$ cat src/rtl/pipe_stage_chain.sv
// Elastic DEPTH-stage register chain with valid/ready back-pressure, bubble collapse,
// synchronous flush and occupancy. Optional stall/bubble counters: PIPE_STAGE_STATS_EN.
module pipe_stage_chain #(
    parameter int DATA_W = 64,
    parameter int DEPTH  = 4,
    localparam int CNT_W = $clog2(DEPTH + 1)
) (
    input  logic              clk,
    input  logic              rst,
    input  logic              flush,
    input  logic              in_valid,
    input  logic [DATA_W-1:0] in_data,
    output logic              in_ready,
    output logic              out_valid,
    output logic [DATA_W-1:0] out_data,
    input  logic              out_ready,
`ifdef PIPE_STAGE_STATS_EN
    output logic [31:0]       stall_cnt,
    output logic [31:0]       bubble_cnt,
`endif
    output logic [CNT_W-1:0]  occupancy
);

    logic [DEPTH-1:0]  v;
    logic [DEPTH-1:0]  v_nxt;
    logic [DEPTH-1:0]  rdy;
    logic [DATA_W-1:0] d [DEPTH];
    logic [CNT_W-1:0]  cnt_nxt;
    logic              full_run;

    // rdy[i] = !v[i] | rdy[i+1] unrolled as "out_ready, or a hole at/after stage i",
    // which avoids a self-referencing vector in the combinational loop.
    always_comb begin
        rdy      = '0;
        full_run = 1'b1;
        for (int i = DEPTH - 1; i >= 0; i--) begin
            full_run = full_run & v[i];
            rdy[i]   = out_ready | ~full_run;
        end
    end

    always_comb begin
        v_nxt = v;
        if (rdy[0]) v_nxt[0] = in_valid;
        for (int i = 1; i < DEPTH; i++) begin
            if (rdy[i]) v_nxt[i] = v[i-1];
        end
        if (flush) v_nxt = '0;
        cnt_nxt = '0;
        for (int i = 0; i < DEPTH; i++) begin
            cnt_nxt = cnt_nxt + CNT_W'(v_nxt[i]);
        end
    end

    always_ff @(posedge clk or negedge rst) begin
        if (!rst) begin
            v         <= '0;
            occupancy <= '0;
        end else begin
            v         <= v_nxt;
            occupancy <= cnt_nxt;
        end
    end

    // Data only moves alongside a valid bit; empty stages keep their stale payload.
    always_ff @(posedge clk or negedge rst) begin
        if (!rst) begin
            for (int i = 0; i < DEPTH; i++) d[i] <= '0;
        end else if (flush) begin
            for (int i = 0; i < DEPTH; i++) d[i] <= '0;
        end else begin
            if (rdy[0] && in_valid) d[0] <= in_data;
            for (int i = 1; i < DEPTH; i++) begin
                if (rdy[i] && v[i-1]) d[i] <= d[i-1];
            end
        end
    end

    assign in_ready  = rdy[0];
    assign out_valid = v[DEPTH-1];
    assign out_data  = d[DEPTH-1];

`ifdef PIPE_STAGE_STATS_EN
    // Saturating counters; flush deliberately leaves them alone.
    always_ff @(posedge clk or negedge rst) begin
        if (!rst) begin
            stall_cnt  <= '0;
            bubble_cnt <= '0;
        end else begin
            if (out_valid && !out_ready && stall_cnt != 32'hFFFF_FFFF)
                stall_cnt <= stall_cnt + 32'd1;
            if (out_ready && !out_valid && bubble_cnt != 32'hFFFF_FFFF)
                bubble_cnt <= bubble_cnt + 32'd1;
        end
    end
`endif

endmodule

$ cat config.mk
export PLATFORM = ihp-sg13g2
export DESIGN_NAME = pipe_stage_chain
export DESIGN_NICKNAME = d
export VERILOG_FILES = /design/src/rtl/pipe_stage_chain.sv
export SDC_FILE = /design/constraint.sdc
export NUM_CORES = 1
export LEC_CHECK = 0
export ABC_AREA = 1
export BUFFER_PORTS_ARGS = -buffer_cell sg13g2_buf_2
export CAP_MARGIN = 20
export CORE_MARGIN = 30
export CORE_UTILIZATION = 32
export CTS_CLUSTER_SIZE = 8
export DETAILED_ROUTE_END_ITERATION = 8
export GPL_TIMING_DRIVEN = 0
export SYNTH_ARGS = -nofsm -noshare
export SYNTH_HDL_FRONTEND = slang
export SYNTH_SLANG_ARGS = --single-unit
$ cat constraint.sdc
create_clock -name clk -period 0.95 [get_ports clk]
set_input_delay 0.19 -clock clk [delete_from_list [all_inputs] [get_ports clk]]
set_output_delay 0.19 -clock clk [all_outputs]
set_load 0.01 [all_outputs]
After elaboration in Yosys (flattened, before gate mapping):

Index checks and enable logic that the tools add are counted.

* $add $sub $neg: 3
* bitwise operators: 11
* reductions and logical operators: 8
* mux-type cells: 10

Operator list (count)
* 256-bit two-way mux: 1
* 64-bit two-way mux: 4
* 2-bit nonzero test: 4
* 1-bit logical AND: 4
* 1-bit two-way mux: 4
* 4-bit two-way mux: 1
* 1-bit NOT: 4
* 1-bit bitwise OR: 4
* 2-bit by 1-bit adder with 3-bit output: 1
* 3-bit by 1-bit adder with 3-bit output: 1
* 1-bit AND: 3
* 1-bit by 1-bit adder with 2-bit output: 1

* output and inout bits: 69
* logic and storage cells: 38
* register bits: 263
* bits of input ports: 69

Logic depth before layout (Yosys ltp):

Gate-level depths: netlist (run 1).

* depth in word-level cells: 10
* depth in mapped cells: 11
* depth with buffers taken out: 11

Worst setup path after synthesis (run 1):

Ideal clock, no wire load.

* path kind: register -> register
* start point: register v[3]
* end point: register occupancy[1]
* path buffers: 0
* path slack: -71 ps
* arrival time: 903 ps
* cell stages (with the launch flop): 11
* data required time: 832 ps
* setup time: 118 ps
* clock period less this slack: 1021 ps
* cell sequence: dfrbpq_1 > inv_4 > nor2_2 > nand4_1 > nand2_1 > nand2_1 > nand2_1 > nand3_1 > nand2_1 > nand3_1 > nand2_1

* cells in the longest elaborated chain, start to end: 10
* elaborated cells between the ends (all ways): 19
* classes of those cells: add/sub (3); mux (5); bitwise (11)

Ends and longest elaborated chain
* start, declared: RTL line 24 `logic [DEPTH-1:0] v;`
* start signal, assigned: RTL line 60 `v <= v_nxt;`
* 1-bit AND (3 in series): RTL line 37 `full_run = full_run & v[i];`
* 1-bit NOT: RTL line 38 `rdy[i] = out_ready | ~full_run;`
* 1-bit bitwise OR: RTL line 38
* net in_ready: RTL line 13 `output logic in_ready,`
* 1-bit two-way mux: RTL line 44 `if (rdy[0]) v_nxt[0] = in_valid;`
* 4-bit two-way mux: RTL line 48 `if (flush) v_nxt = '0;`
* 1-bit by 1-bit adder with 2-bit output: RTL line 51 `cnt_nxt = cnt_nxt + CNT_W'(v_nxt[i]);`
* 2-bit by 1-bit adder with 3-bit output: RTL line 51
* 3-bit by 1-bit adder with 3-bit output: RTL line 51
* net cnt_nxt[1]: RTL line 28 `logic [CNT_W-1:0] cnt_nxt;`
* end signal, assigned: RTL line 61 `occupancy <= cnt_nxt;`
* end, declared: RTL line 21 `output logic [CNT_W-1:0] occupancy`

The timed path passes the listed nets, and every way through them passes these cells.
A chain may end at the register's enable or synchronous reset.

Worst setup path in the final report (run 1):

* start point: register v[3]
* end point: register d[172] in the netlist's numbering

* cells in the longest elaborated chain, start to end: 6

Ends and longest elaborated chain
* 1-bit AND (2 in series): RTL line 37
* 1-bit NOT: RTL line 38
* 1-bit bitwise OR: RTL line 38
* 1-bit logical AND: RTL line 74 `if (rdy[i] && v[i-1]) d[i] <= d[i-1];`
* 2-bit nonzero test (no line)
* end signal, assigned by index: RTL line 74
* end, declared: RTL line 27 `logic [DATA_W-1:0] d [DEPTH];`

Every way passes these cells.

==> flow_summary.toml, run 1 <==
[cts]
clock_path_buffers = 3
cts_tree = "done"
clockRootBuffer = "buf_8"
cts_made_buffers = 42
clk_pin_slew_ns = 0.03
clk_latency_ns = 0.30
h-tree-depth = 3
cts_num_sinks = 263

[die]
initial_core_util = 0.3256
fp.coreArea_um2 = 62990
fp.dieArea_um2 = 98070
die_w_um = 313.2
taps = 0
io_pins = 138
placementRows = 66
die_h_um = 313.2

[final_layout]
drive_gt1_frac = 0.2433
area_growth_pct = 37.26
final_cell_area_um2 = 28150
diodes = 0
fin_cells = 1595
nets = 1658

[timing]
setup_slack_ns = -0.2868
fanout_violations = 0
fin_crit_sh = 1.302
slew_violations = 0
finalSetupViolCount = 260
fin_crit_ns = 1.237
relSlewSlack = 0.8926
fin_skew_ns = 0.007837
rsz0062_at_grt = "true"
hold_viol_final = 0
max_freq_mhz = 808.6
tightest_slew_ns = 0.2694

[setup_path]
crit_path_max_incr_delay_ns = 0.20
path_common_cell = "buf_16"
endpoint_kind = "flop"
start_kind = "flop"
crit_slowest_cell = "dfrbpq_2"
cp_max_fo = 8
worst-setup-path-type = "reg -> reg"
required_ns = 1.12
worstPathCellList = "inv_4 -> nor2_2 -> nand3_1 -> buf_2 -> nand2_2 -> nand2_2 -> buf_8 -> buf_16 -> buf_16 -> buf_16 -> o21ai_1"
cp.arrival_ns = 1.41

[job]
drv_cap = 0

[global_route]
antenna_found_initial = 0
grt_max_degree = 9
grt_pass1_wl_um = 72300
grt_remaining_overflow = 0
busiest_layer = "Metal2"
grt_use_metal2 = 0.1618
grt.total_usage = 0.06436
grtUsagemetal4 = 0.001431
grt_pass1_vias = 9744
grtUsagemetal3 = 0.1005

[synth]
netlist_area_um2 = 20510
synth.net_count = 1298
synth_comb_area_leader = "buffers and inverters"
synth-seq-cells = 263
ys.flop_type = "dfrbpq_1"
ys_warn_count = 1
yosysTopAreaCellShare = 0.6282
ys_seq_area_frac = 0.6282
ys_top_cells_by_area = "dfrbpq_1 (63%), nand3_1 (12%), o21ai_1 (11%)"
synth_most_common_cell = "inv_1"
syn_inst = 1229
synthSimpleGateAreaFrac = 0.1261
syn_area_per_cell_um2 = 16.69
synth_area_leader_cell = "dfrbpq_1"
synth-compound-area-share = 0.1160
synth_commonest_cells = "inv_1 (268), nand3_1 (265), dfrbpq_1 (263)"
synth_xor_area_frac = 0.0007078
synth_mux_area_frac = 0
synth.distinct_cells = 19

[placement]
dpl_cell_area_um2 = 22730
place.gp.congestion = 0.5160
place_inst = 1496
hpwl_um = 36330
io_buffers = 137

[pwr]
p_leak_nw = 2418
power_mw = 27.38
p_per_area_nw_per_um2 = 972.8
vdd_drop_max_mv = 21.06

[detailed_routing]
totalWireLength_um = 48950
via_per_inst = 5.888
drtPass1Iterations = 4
drt_iter0_drc = 445
final_antenna_net_count = 0
drc = 0
via_count = 9392
routedWlPerCell_um = 30.69

[status]
failed_checks = "setup timing"
outcome = "finished with violations"

[min_path]
hold_class = "in -> reg"
## registers in the layout (all words and copies together), names as in the netlist
name	count
d	192
out_data	64
v	4
occupancy	3
## timing repair
action,in CTS,in global routing
setup buffers,52,26
pin swaps,30,45
gates resized for setup,320,58
setup endpoints to repair,354,315
hold buffers,0,0
cloned,0,0
## logic make-up (layout without fill, tap and decap cells)
kind of cell              count (synthesis)  in the layout
AOI/OAI and AO/OA                       261            261
and+or+nand+nor                         285            285
DFF                                     263            263
xor gates and xnor gates                  1              1
buffers and inverters                   419            785
## area by class of cell
| cell class | instances | area [um^2] |
|---|---|---|
| Buffer | 138 | 1983 |
| Clock buffer | 49 | 2027 |
| Clock inverter | 1 | 5.443 |
| Fill cell | 3653 | 34840 |
| Inverter | 271 | 1493 |
| Multi-Input combinational cell | 547 | 5008 |
| Sequential cell | 263 | 12890 |
| Timing Repair Buffer | 326 | 4745 |
## worst max-delay path: cells and delay by family, from the launching register on
| kind | cells | cell delay, ns |
|---|---|---|
| compound gates | 1 | 0.10 |
| buf+inv | 6 | 0.48 |
| flops | 1 | 0.20 |
| simple gates | 4 | 0.32 |
## placed cells by master (no fill, tap or decap)
cell      netlist  layout
dfrbpq_2        0       2
buf_4           2      17
nor2b_2         0       1
inv_2           2       1
o21ai_1       258     258
buf_2          40     194
dfrbpq_1      263     261
xor2_1          1       1
nand3_1       265     265
a21oi_2         2       2
nor2_2          2       2
nand2_1         9       2
a21oi_1         1       1
buf_8           0      62
inv_4           1       3
buf_16          0      93
nand4_1         2       2
buf_1         106     147
inv_1         268     268
nor3_2          1       1
nand2_2         3      10
nor2_1          2       2
## metal layers
layer   share of wire  routed length (um)
Metal4          0.028                1380
Metal3           0.43               21100
Metal2           0.54               26460
Metal5              0                   0
## per-stage QoR
stage	util	TNS, ns	hold slack [ns]	setup slack, ns
finish	0.4469	-55.96	0.05224	-0.2868
CTS	0.4393	-60.31	0.02531	-0.3359
detailed placement	0.3609	-247.01	0.2830	-0.8260
global placement	0.3459	-749.80	0.2805	-2.657
global route	0.4469	-80.95	0.01601	-0.3949
floorplan	-	-0.07118	0.2570	-0.03398
## power by group
group	internal (mW)	switching, mW
Sequential	15.3	0.0873
Clock	6.79	3.32
Combinational	1.01	0.878
## final timing paths
check / startpoint / end / slack [ns] / depth (start not counted)
setup / recovery: v[3]$_DFF_PN0_ / d[172]$_DFFE_PN0P_ / -0.29 / 11
hold / removal: in_data[62] / d[254]$_DFFE_PN0P_ / 0.05 / 3
setup reg to reg: v[3]$_DFF_PN0_ / d[172]$_DFFE_PN0P_ / -0.29 / 11
hold reg to reg: d[126]$_DFFE_PN0P_ / out_data[62]$_DFFE_PN0P_ / 0.29 / 2
max in group asynchronous: rst / d[68]$_DFFE_PN0P_ / 0.04 / 6
min in group asynchronous: rst / out_data[62]$_DFFE_PN0P_ / 0.25 / 2
Power figures use the tool's default switching activity.
==> inputs of run 2 (changes only) <==
--- a/config.mk
+++ b/config.mk
@@ -13,6 +13,7 @@
 export CTS_CLUSTER_SIZE = 8
 export DETAILED_ROUTE_END_ITERATION = 8
 export GPL_TIMING_DRIVEN = 0
+export RECOVER_POWER = 50
 export SYNTH_ARGS = -nofsm -noshare
 export SYNTH_HDL_FRONTEND = slang
 export SYNTH_SLANG_ARGS = --single-unit
==> flow_summary.toml, run 2 (synthesis results as in run 1) <==
[final_layout]
area_growth_pct = 37.11
nets = 1658
final_common_cell = "inv_1"
fin_cells = 1595
top_register = "d"
post-route-util = 0.4464
drive_gt1_frac = 0.2370
diodes = 0
final_cell_mix = "inv_1 (268), nand3_1 (265), dfrbpq_1 (261)"
largest_reg_flops = 192

[timing]
fin_crit_ns = 1.240
relSlewSlack = 0.8923
hold_viol_final = 0
rsz0062_at_grt = "true"
tightest_slew_ns = 0.2701
max_freq_mhz = 806.3
fin_crit_sh = 1.305
setup_slack_ns = -0.2902
slew_violations = 0
finalSetupViolCount = 370
fanout_violations = 0
fin_skew_ns = 0.009303
hold_ws_ns = 0.05251

[setup_path]
worstPathCellList = "inv_4 -> nor2_2 -> nand3_1 -> buf_2 -> nand2_2 -> nand2_2 -> buf_8 -> buf_16 -> buf_16 -> buf_16 -> o21ai_1"
worst_r2r_endpoint = "d[172]$_DFFE_PN0P_"
rrSetupSlack_ns = -0.29
worst-setup-path-type = "reg -> reg"
crit_path_start = "v[3]$_DFF_PN0_"
reg2reg_depth = 11
path_common_cell = "buf_16"
crit_slowest_cell = "dfrbpq_2"
path_buf_inv = 6
crit_end = "d[172]$_DFFE_PN0P_"
endpoint_kind = "flop"
path_delay_family = "buffers and inverters"
worstSetupPathDepth = 11
reg2reg_from = "v[3]$_DFF_PN0_"
start_kind = "flop"
cp_max_fo = 8
crit_path_max_incr_delay_ns = 0.20
required_ns = 1.12
cp.arrival_ns = 1.41

[die]
die_w_um = 313.2
taps = 0
io_pins = 138
placementRows = 66
die_h_um = 313.2
initial_core_util = 0.3256
fp.coreArea_um2 = 62990
fp.dieArea_um2 = 98070

[cts]
cts_num_sinks = 263
h-tree-depth = 3
clock_path_buffers = 3
clk_latency_ns = 0.31
clk_pin_slew_ns = 0.03
cts_tree = "done"
cts_made_buffers = 42
ctsHoldBuffers = 0
clockRootBuffer = "buf_8"

[detailed_routing]
via_count = 9405
routedWlPerCell_um = 30.70
totalWireLength_um = 48960
drc = 0
via_per_inst = 5.897
drt_iter0_drc = 453
final_antenna_net_count = 0
drtPass1Iterations = 4

[min_path]
hold_class = "in -> reg"

[pwr]
p_leak_nw = 2419
p_per_area_nw_per_um2 = 974.0
vdd_drop_max_mv = 21.14
power_mw = 27.39

[placement]
place_inst = 1496
place.gp.congestion = 0.5160
hpwl_um = 36330
io_buffers = 137

[global_route]
grt.total_usage = 0.06436
grt_max_degree = 9
grt_remaining_overflow = 0
antenna_found_initial = 0
grt_pass1_wl_um = 72300
grt_pass1_vias = 9744

[job]
drv_cap = 0

[status]
failed_checks = "setup timing"
outcome = "finished with violations"
run 2: cell types whose count changed in the layout (fill, tap and decap cells not counted):
cell / delta
buf_1: +10
buf_2: -8
buf_4: -2
run 2: layout make-up:
class | instances | area, um^2
Sequential cell | 263 | 12890
Fill cell | 3658 | 34870
Buffer | 138 | 1983
Multi-Input combinational cell | 547 | 5008
Clock buffer | 49 | 2027
Clock inverter | 1 | 5.443
Timing Repair Buffer | 326 | 4716
Inverter | 271 | 1493
run 2: power by group:
group / total, mW / internal, mW / switching (mW)
clock network: 10.1 / 6.79 / 3.33
logic: 1.88 / 1.01 / 0.879
registers: 15.4 / 15.3 / 0.0878
total: 27.4 / 23.1 / 4.29
run 2: worst min path at each step:
stage | to | cells past startpoint | startpoint | slack (ns)
global placement | d[142]$_DFFE_PN0P_ | 2 | d[206]$_DFFE_PN0P_ | 0.28
detailed placement | out_data[7]$_DFFE_PN0P_ | 2 | d[71]$_DFFE_PN0P_ | 0.28
floorplan | v[2]$_DFF_PN0_ | 1 | flush | 0.26
CTS | v[3]$_DFF_PN0_ | 2 | flush | 0.03
finish | v[3]$_DFF_PN0_ | 2 | flush | 0.05
global route | v[3]$_DFF_PN0_ | 2 | flush | 0.02
run 2: worst reg2reg max path: stages (launching register included):
cell	delay [ns]
dfrbpq_2	0.20
inv_4	0.03
nor2_2	0.07
nand3_1	0.13
buf_2	0.12
nand2_2	0.06
nand2_2	0.06
buf_8	0.09
buf_16	0.09
buf_16	0.08
buf_16	0.07
o21ai_1	0.10
run 2: metal layers:
metal   GRT usage  up-vias  wire [um]
Metal5          0        -          7
Metal3     0.1005      169      21190
Metal1          -     4852          -
Metal4   0.001431        2       1270
Metal2     0.1618     4382      26490
run 2: per-stage QoR:
| stage | TNS [ns] | setup WS [ns] | instance area [um^2] |
|---|---|---|---|
| final | -64.02 | -0.2902 | 28120 |
| after detailed placement | -247.01 | -0.8260 | 22730 |
| after floorplan | -0.07118 | -0.03398 | 20550 |
| after global routing | -97.64 | -0.3949 | 28120 |
| after CTS | -60.31 | -0.3359 | 27670 |
| after global placement | -749.80 | -2.657 | 21790 |
run 2: repair_timing:
item / 4_1_cts / 5_1_grt
setup endpoints to repair: 354 / 315
resized for setup: 320 / 58
setup buffers: 52 / 26
pin swaps: 30 / 45
==> inputs of run 3 (changes only) <==
--- a/config.mk
+++ b/config.mk
@@ -9,10 +9,12 @@
 export BUFFER_PORTS_ARGS = -buffer_cell sg13g2_buf_2
 export CAP_MARGIN = 20
 export CORE_MARGIN = 30
-export CORE_UTILIZATION = 32
+export CORE_UTILIZATION = 52
 export CTS_CLUSTER_SIZE = 8
 export DETAILED_ROUTE_END_ITERATION = 8
 export GPL_TIMING_DRIVEN = 0
+export MAX_ROUTING_LAYER = Metal4
+export PLACE_DENSITY = 0.78
 export RECOVER_POWER = 50
 export SYNTH_ARGS = -nofsm -noshare
 export SYNTH_HDL_FRONTEND = slang
==> flow_summary.toml, run 3 (synthesis results as in run 1) <==
[status]
outcome = "finished with violations"
failed_checks = "setup timing"

[die]
taps = 0
fp.coreArea_um2 = 38970
fp.dieArea_um2 = 66870
die_w_um = 258.6
die_h_um = 258.6
placementRows = 52
io_pins = 138
initial_core_util = 0.5263

[cts]
ctsHoldBuffers = 0
clk_pin_slew_ns = 0.02
h-tree-depth = 3
cts_made_buffers = 42
cts_tree = "done"
clk_latency_ns = 0.31
clockRootBuffer = "buf_8"
cts_num_sinks = 263
clock_path_buffers = 3

[final_layout]
largest_reg_flops = 192
nets = 1665
top_register = "d"
final_cell_mix = "inv_1 (267), nand3_1 (265), dfrbpq_1 (261)"
diodes = 0
final_cell_area_um2 = 28820
area_growth_pct = 40.53
drive_gt1_frac = 0.2316
final_common_cell = "inv_1"

[setup_path]
worst-setup-path-type = "reg -> reg"
crit_slowest_cell = "dfrbpq_2"
path_common_cell = "buf_16"
cp_max_fo = 8
crit_path_max_incr_delay_ns = 0.20
start_kind = "flop"
worstPathCellList = "nand3_1 -> buf_2 -> nor3_2 -> o21ai_1 -> buf_4 -> buf_16 -> buf_16 -> buf_16 -> o21ai_1"
path_buf_inv = 5
cp.arrival_ns = 1.40
endpoint_kind = "flop"
path_delay_family = "buffers and inverters"
required_ns = 1.11

[timing]
rsz0062_at_grt = "true"
fin_crit_sh = 1.300
finalSetupViolCount = 314
setup_slack_ns = -0.2854
tightest_slew_ns = 0.2624
max_freq_mhz = 809.5
setup_tns_ns = -47.16
fin_crit_ns = 1.235
fin_skew_ns = 0.005909
hold_viol_final = 0
fanout_violations = 0
hold_ws_ns = 0.05310
relSlewSlack = 0.8953
slew_violations = 0

[pwr]
p_leak_nw = 932.5
p_per_area_nw_per_um2 = 951.9
vdd_drop_max_mv = 13.82

[detailed_routing]
drt_iter0_drc = 689
drtPass1Iterations = 5
via_per_inst = 5.875
final_antenna_net_count = 0
drc = 0
totalWireLength_um = 45120
via_count = 9412
routedWlPerCell_um = 28.16

[placement]
hpwl_um = 30490
io_buffers = 137
dpl_worst_slack_ns = -0.7644
place.gp.congestion = 0.6404
dpl_cell_area_um2 = 22680

[global_route]
grt_remaining_overflow = 0
antenna_found_initial = 0
grt_pass1_vias = 9129
grt.total_usage = 0.1181
grt_pass1_wl_um = 65680
grt_max_degree = 11

[job]
drv_cap = 0

[min_path]
hold_class = "in -> reg"
run 3: through the flow:
| step | cells | total power, mW | utilization |
|---|---|---|---|
| global placement | 1366 | 16.45 | 0.5592 |
| CTS | 1578 | 27.19 | 0.7136 |
| floorplan | 1229 | 15.95 | - |
| global route | 1602 | 28.02 | 0.7396 |
| finish | 1602 | 27.43 | 0.7396 |
| detailed placement | 1489 | 16.52 | 0.5821 |
run 3: worst min-delay path: cells and delay by family:
kind                   cells  cell delay, ns
buffers and inverters      1            0.06
AND/OR/NAND/NOR            1            0.04
AO/OA/AOI/OAI              1            0.04
run 3: worst paths after layout:
check	depth (start not counted)	startpoint	endpoint	slack [ns]
max in group asynchronous	4	rst	d[76]$_DFFE_PN0P_	-0.10
worst min-delay path	3	in_data[24]	d[216]$_DFFE_PN0P_	0.05
min in group asynchronous	2	rst	d[146]$_DFFE_PN0P_	0.43
worst max-delay path	9	v[3]$_DFF_PN0_	d[243]$_DFFE_PN0P_	-0.29
worst max register to register	9	v[3]$_DFF_PN0_	d[243]$_DFFE_PN0P_	-0.29
worst min register to register	2	d[237]$_DFFE_PN0P_	d[173]$_DFFE_PN0P_	0.28
run 3: power by group:
part	switching [mW]	total, mW	internal (mW)
Combinational	0.879	2.02	1.14
Sequential	0.0858	15.4	15.3
Clock	3.24	10.0	6.78
Total	4.21	27.4	23.2
run 3: layout make-up:
class	count	area, um^2
fillers	1535	10150
flip-flops and latches	263	12890
inverters	271	1495
clock buffers	49	2027
multi-input cells	547	4993
repair buffers	329	5093
plain buffers	142	2319
clock inverters	1	5.443
run 3: per-layer routing:
metal / up-vias / wire [um] / track usage
Metal1: 4867 / - / -
Metal5: - / 0 / -
Metal4: 0 / 2457 / 0.004048
Metal3: 349 / 17330 / 0.1196
Metal2: 4196 / 25330 / 0.2303
run 3: timing repair:
action	in CTS	in global routing
resized for setup	319	83
pin swaps	33	46
endpoints found under the setup margin	351	269
setup buffers	45	29
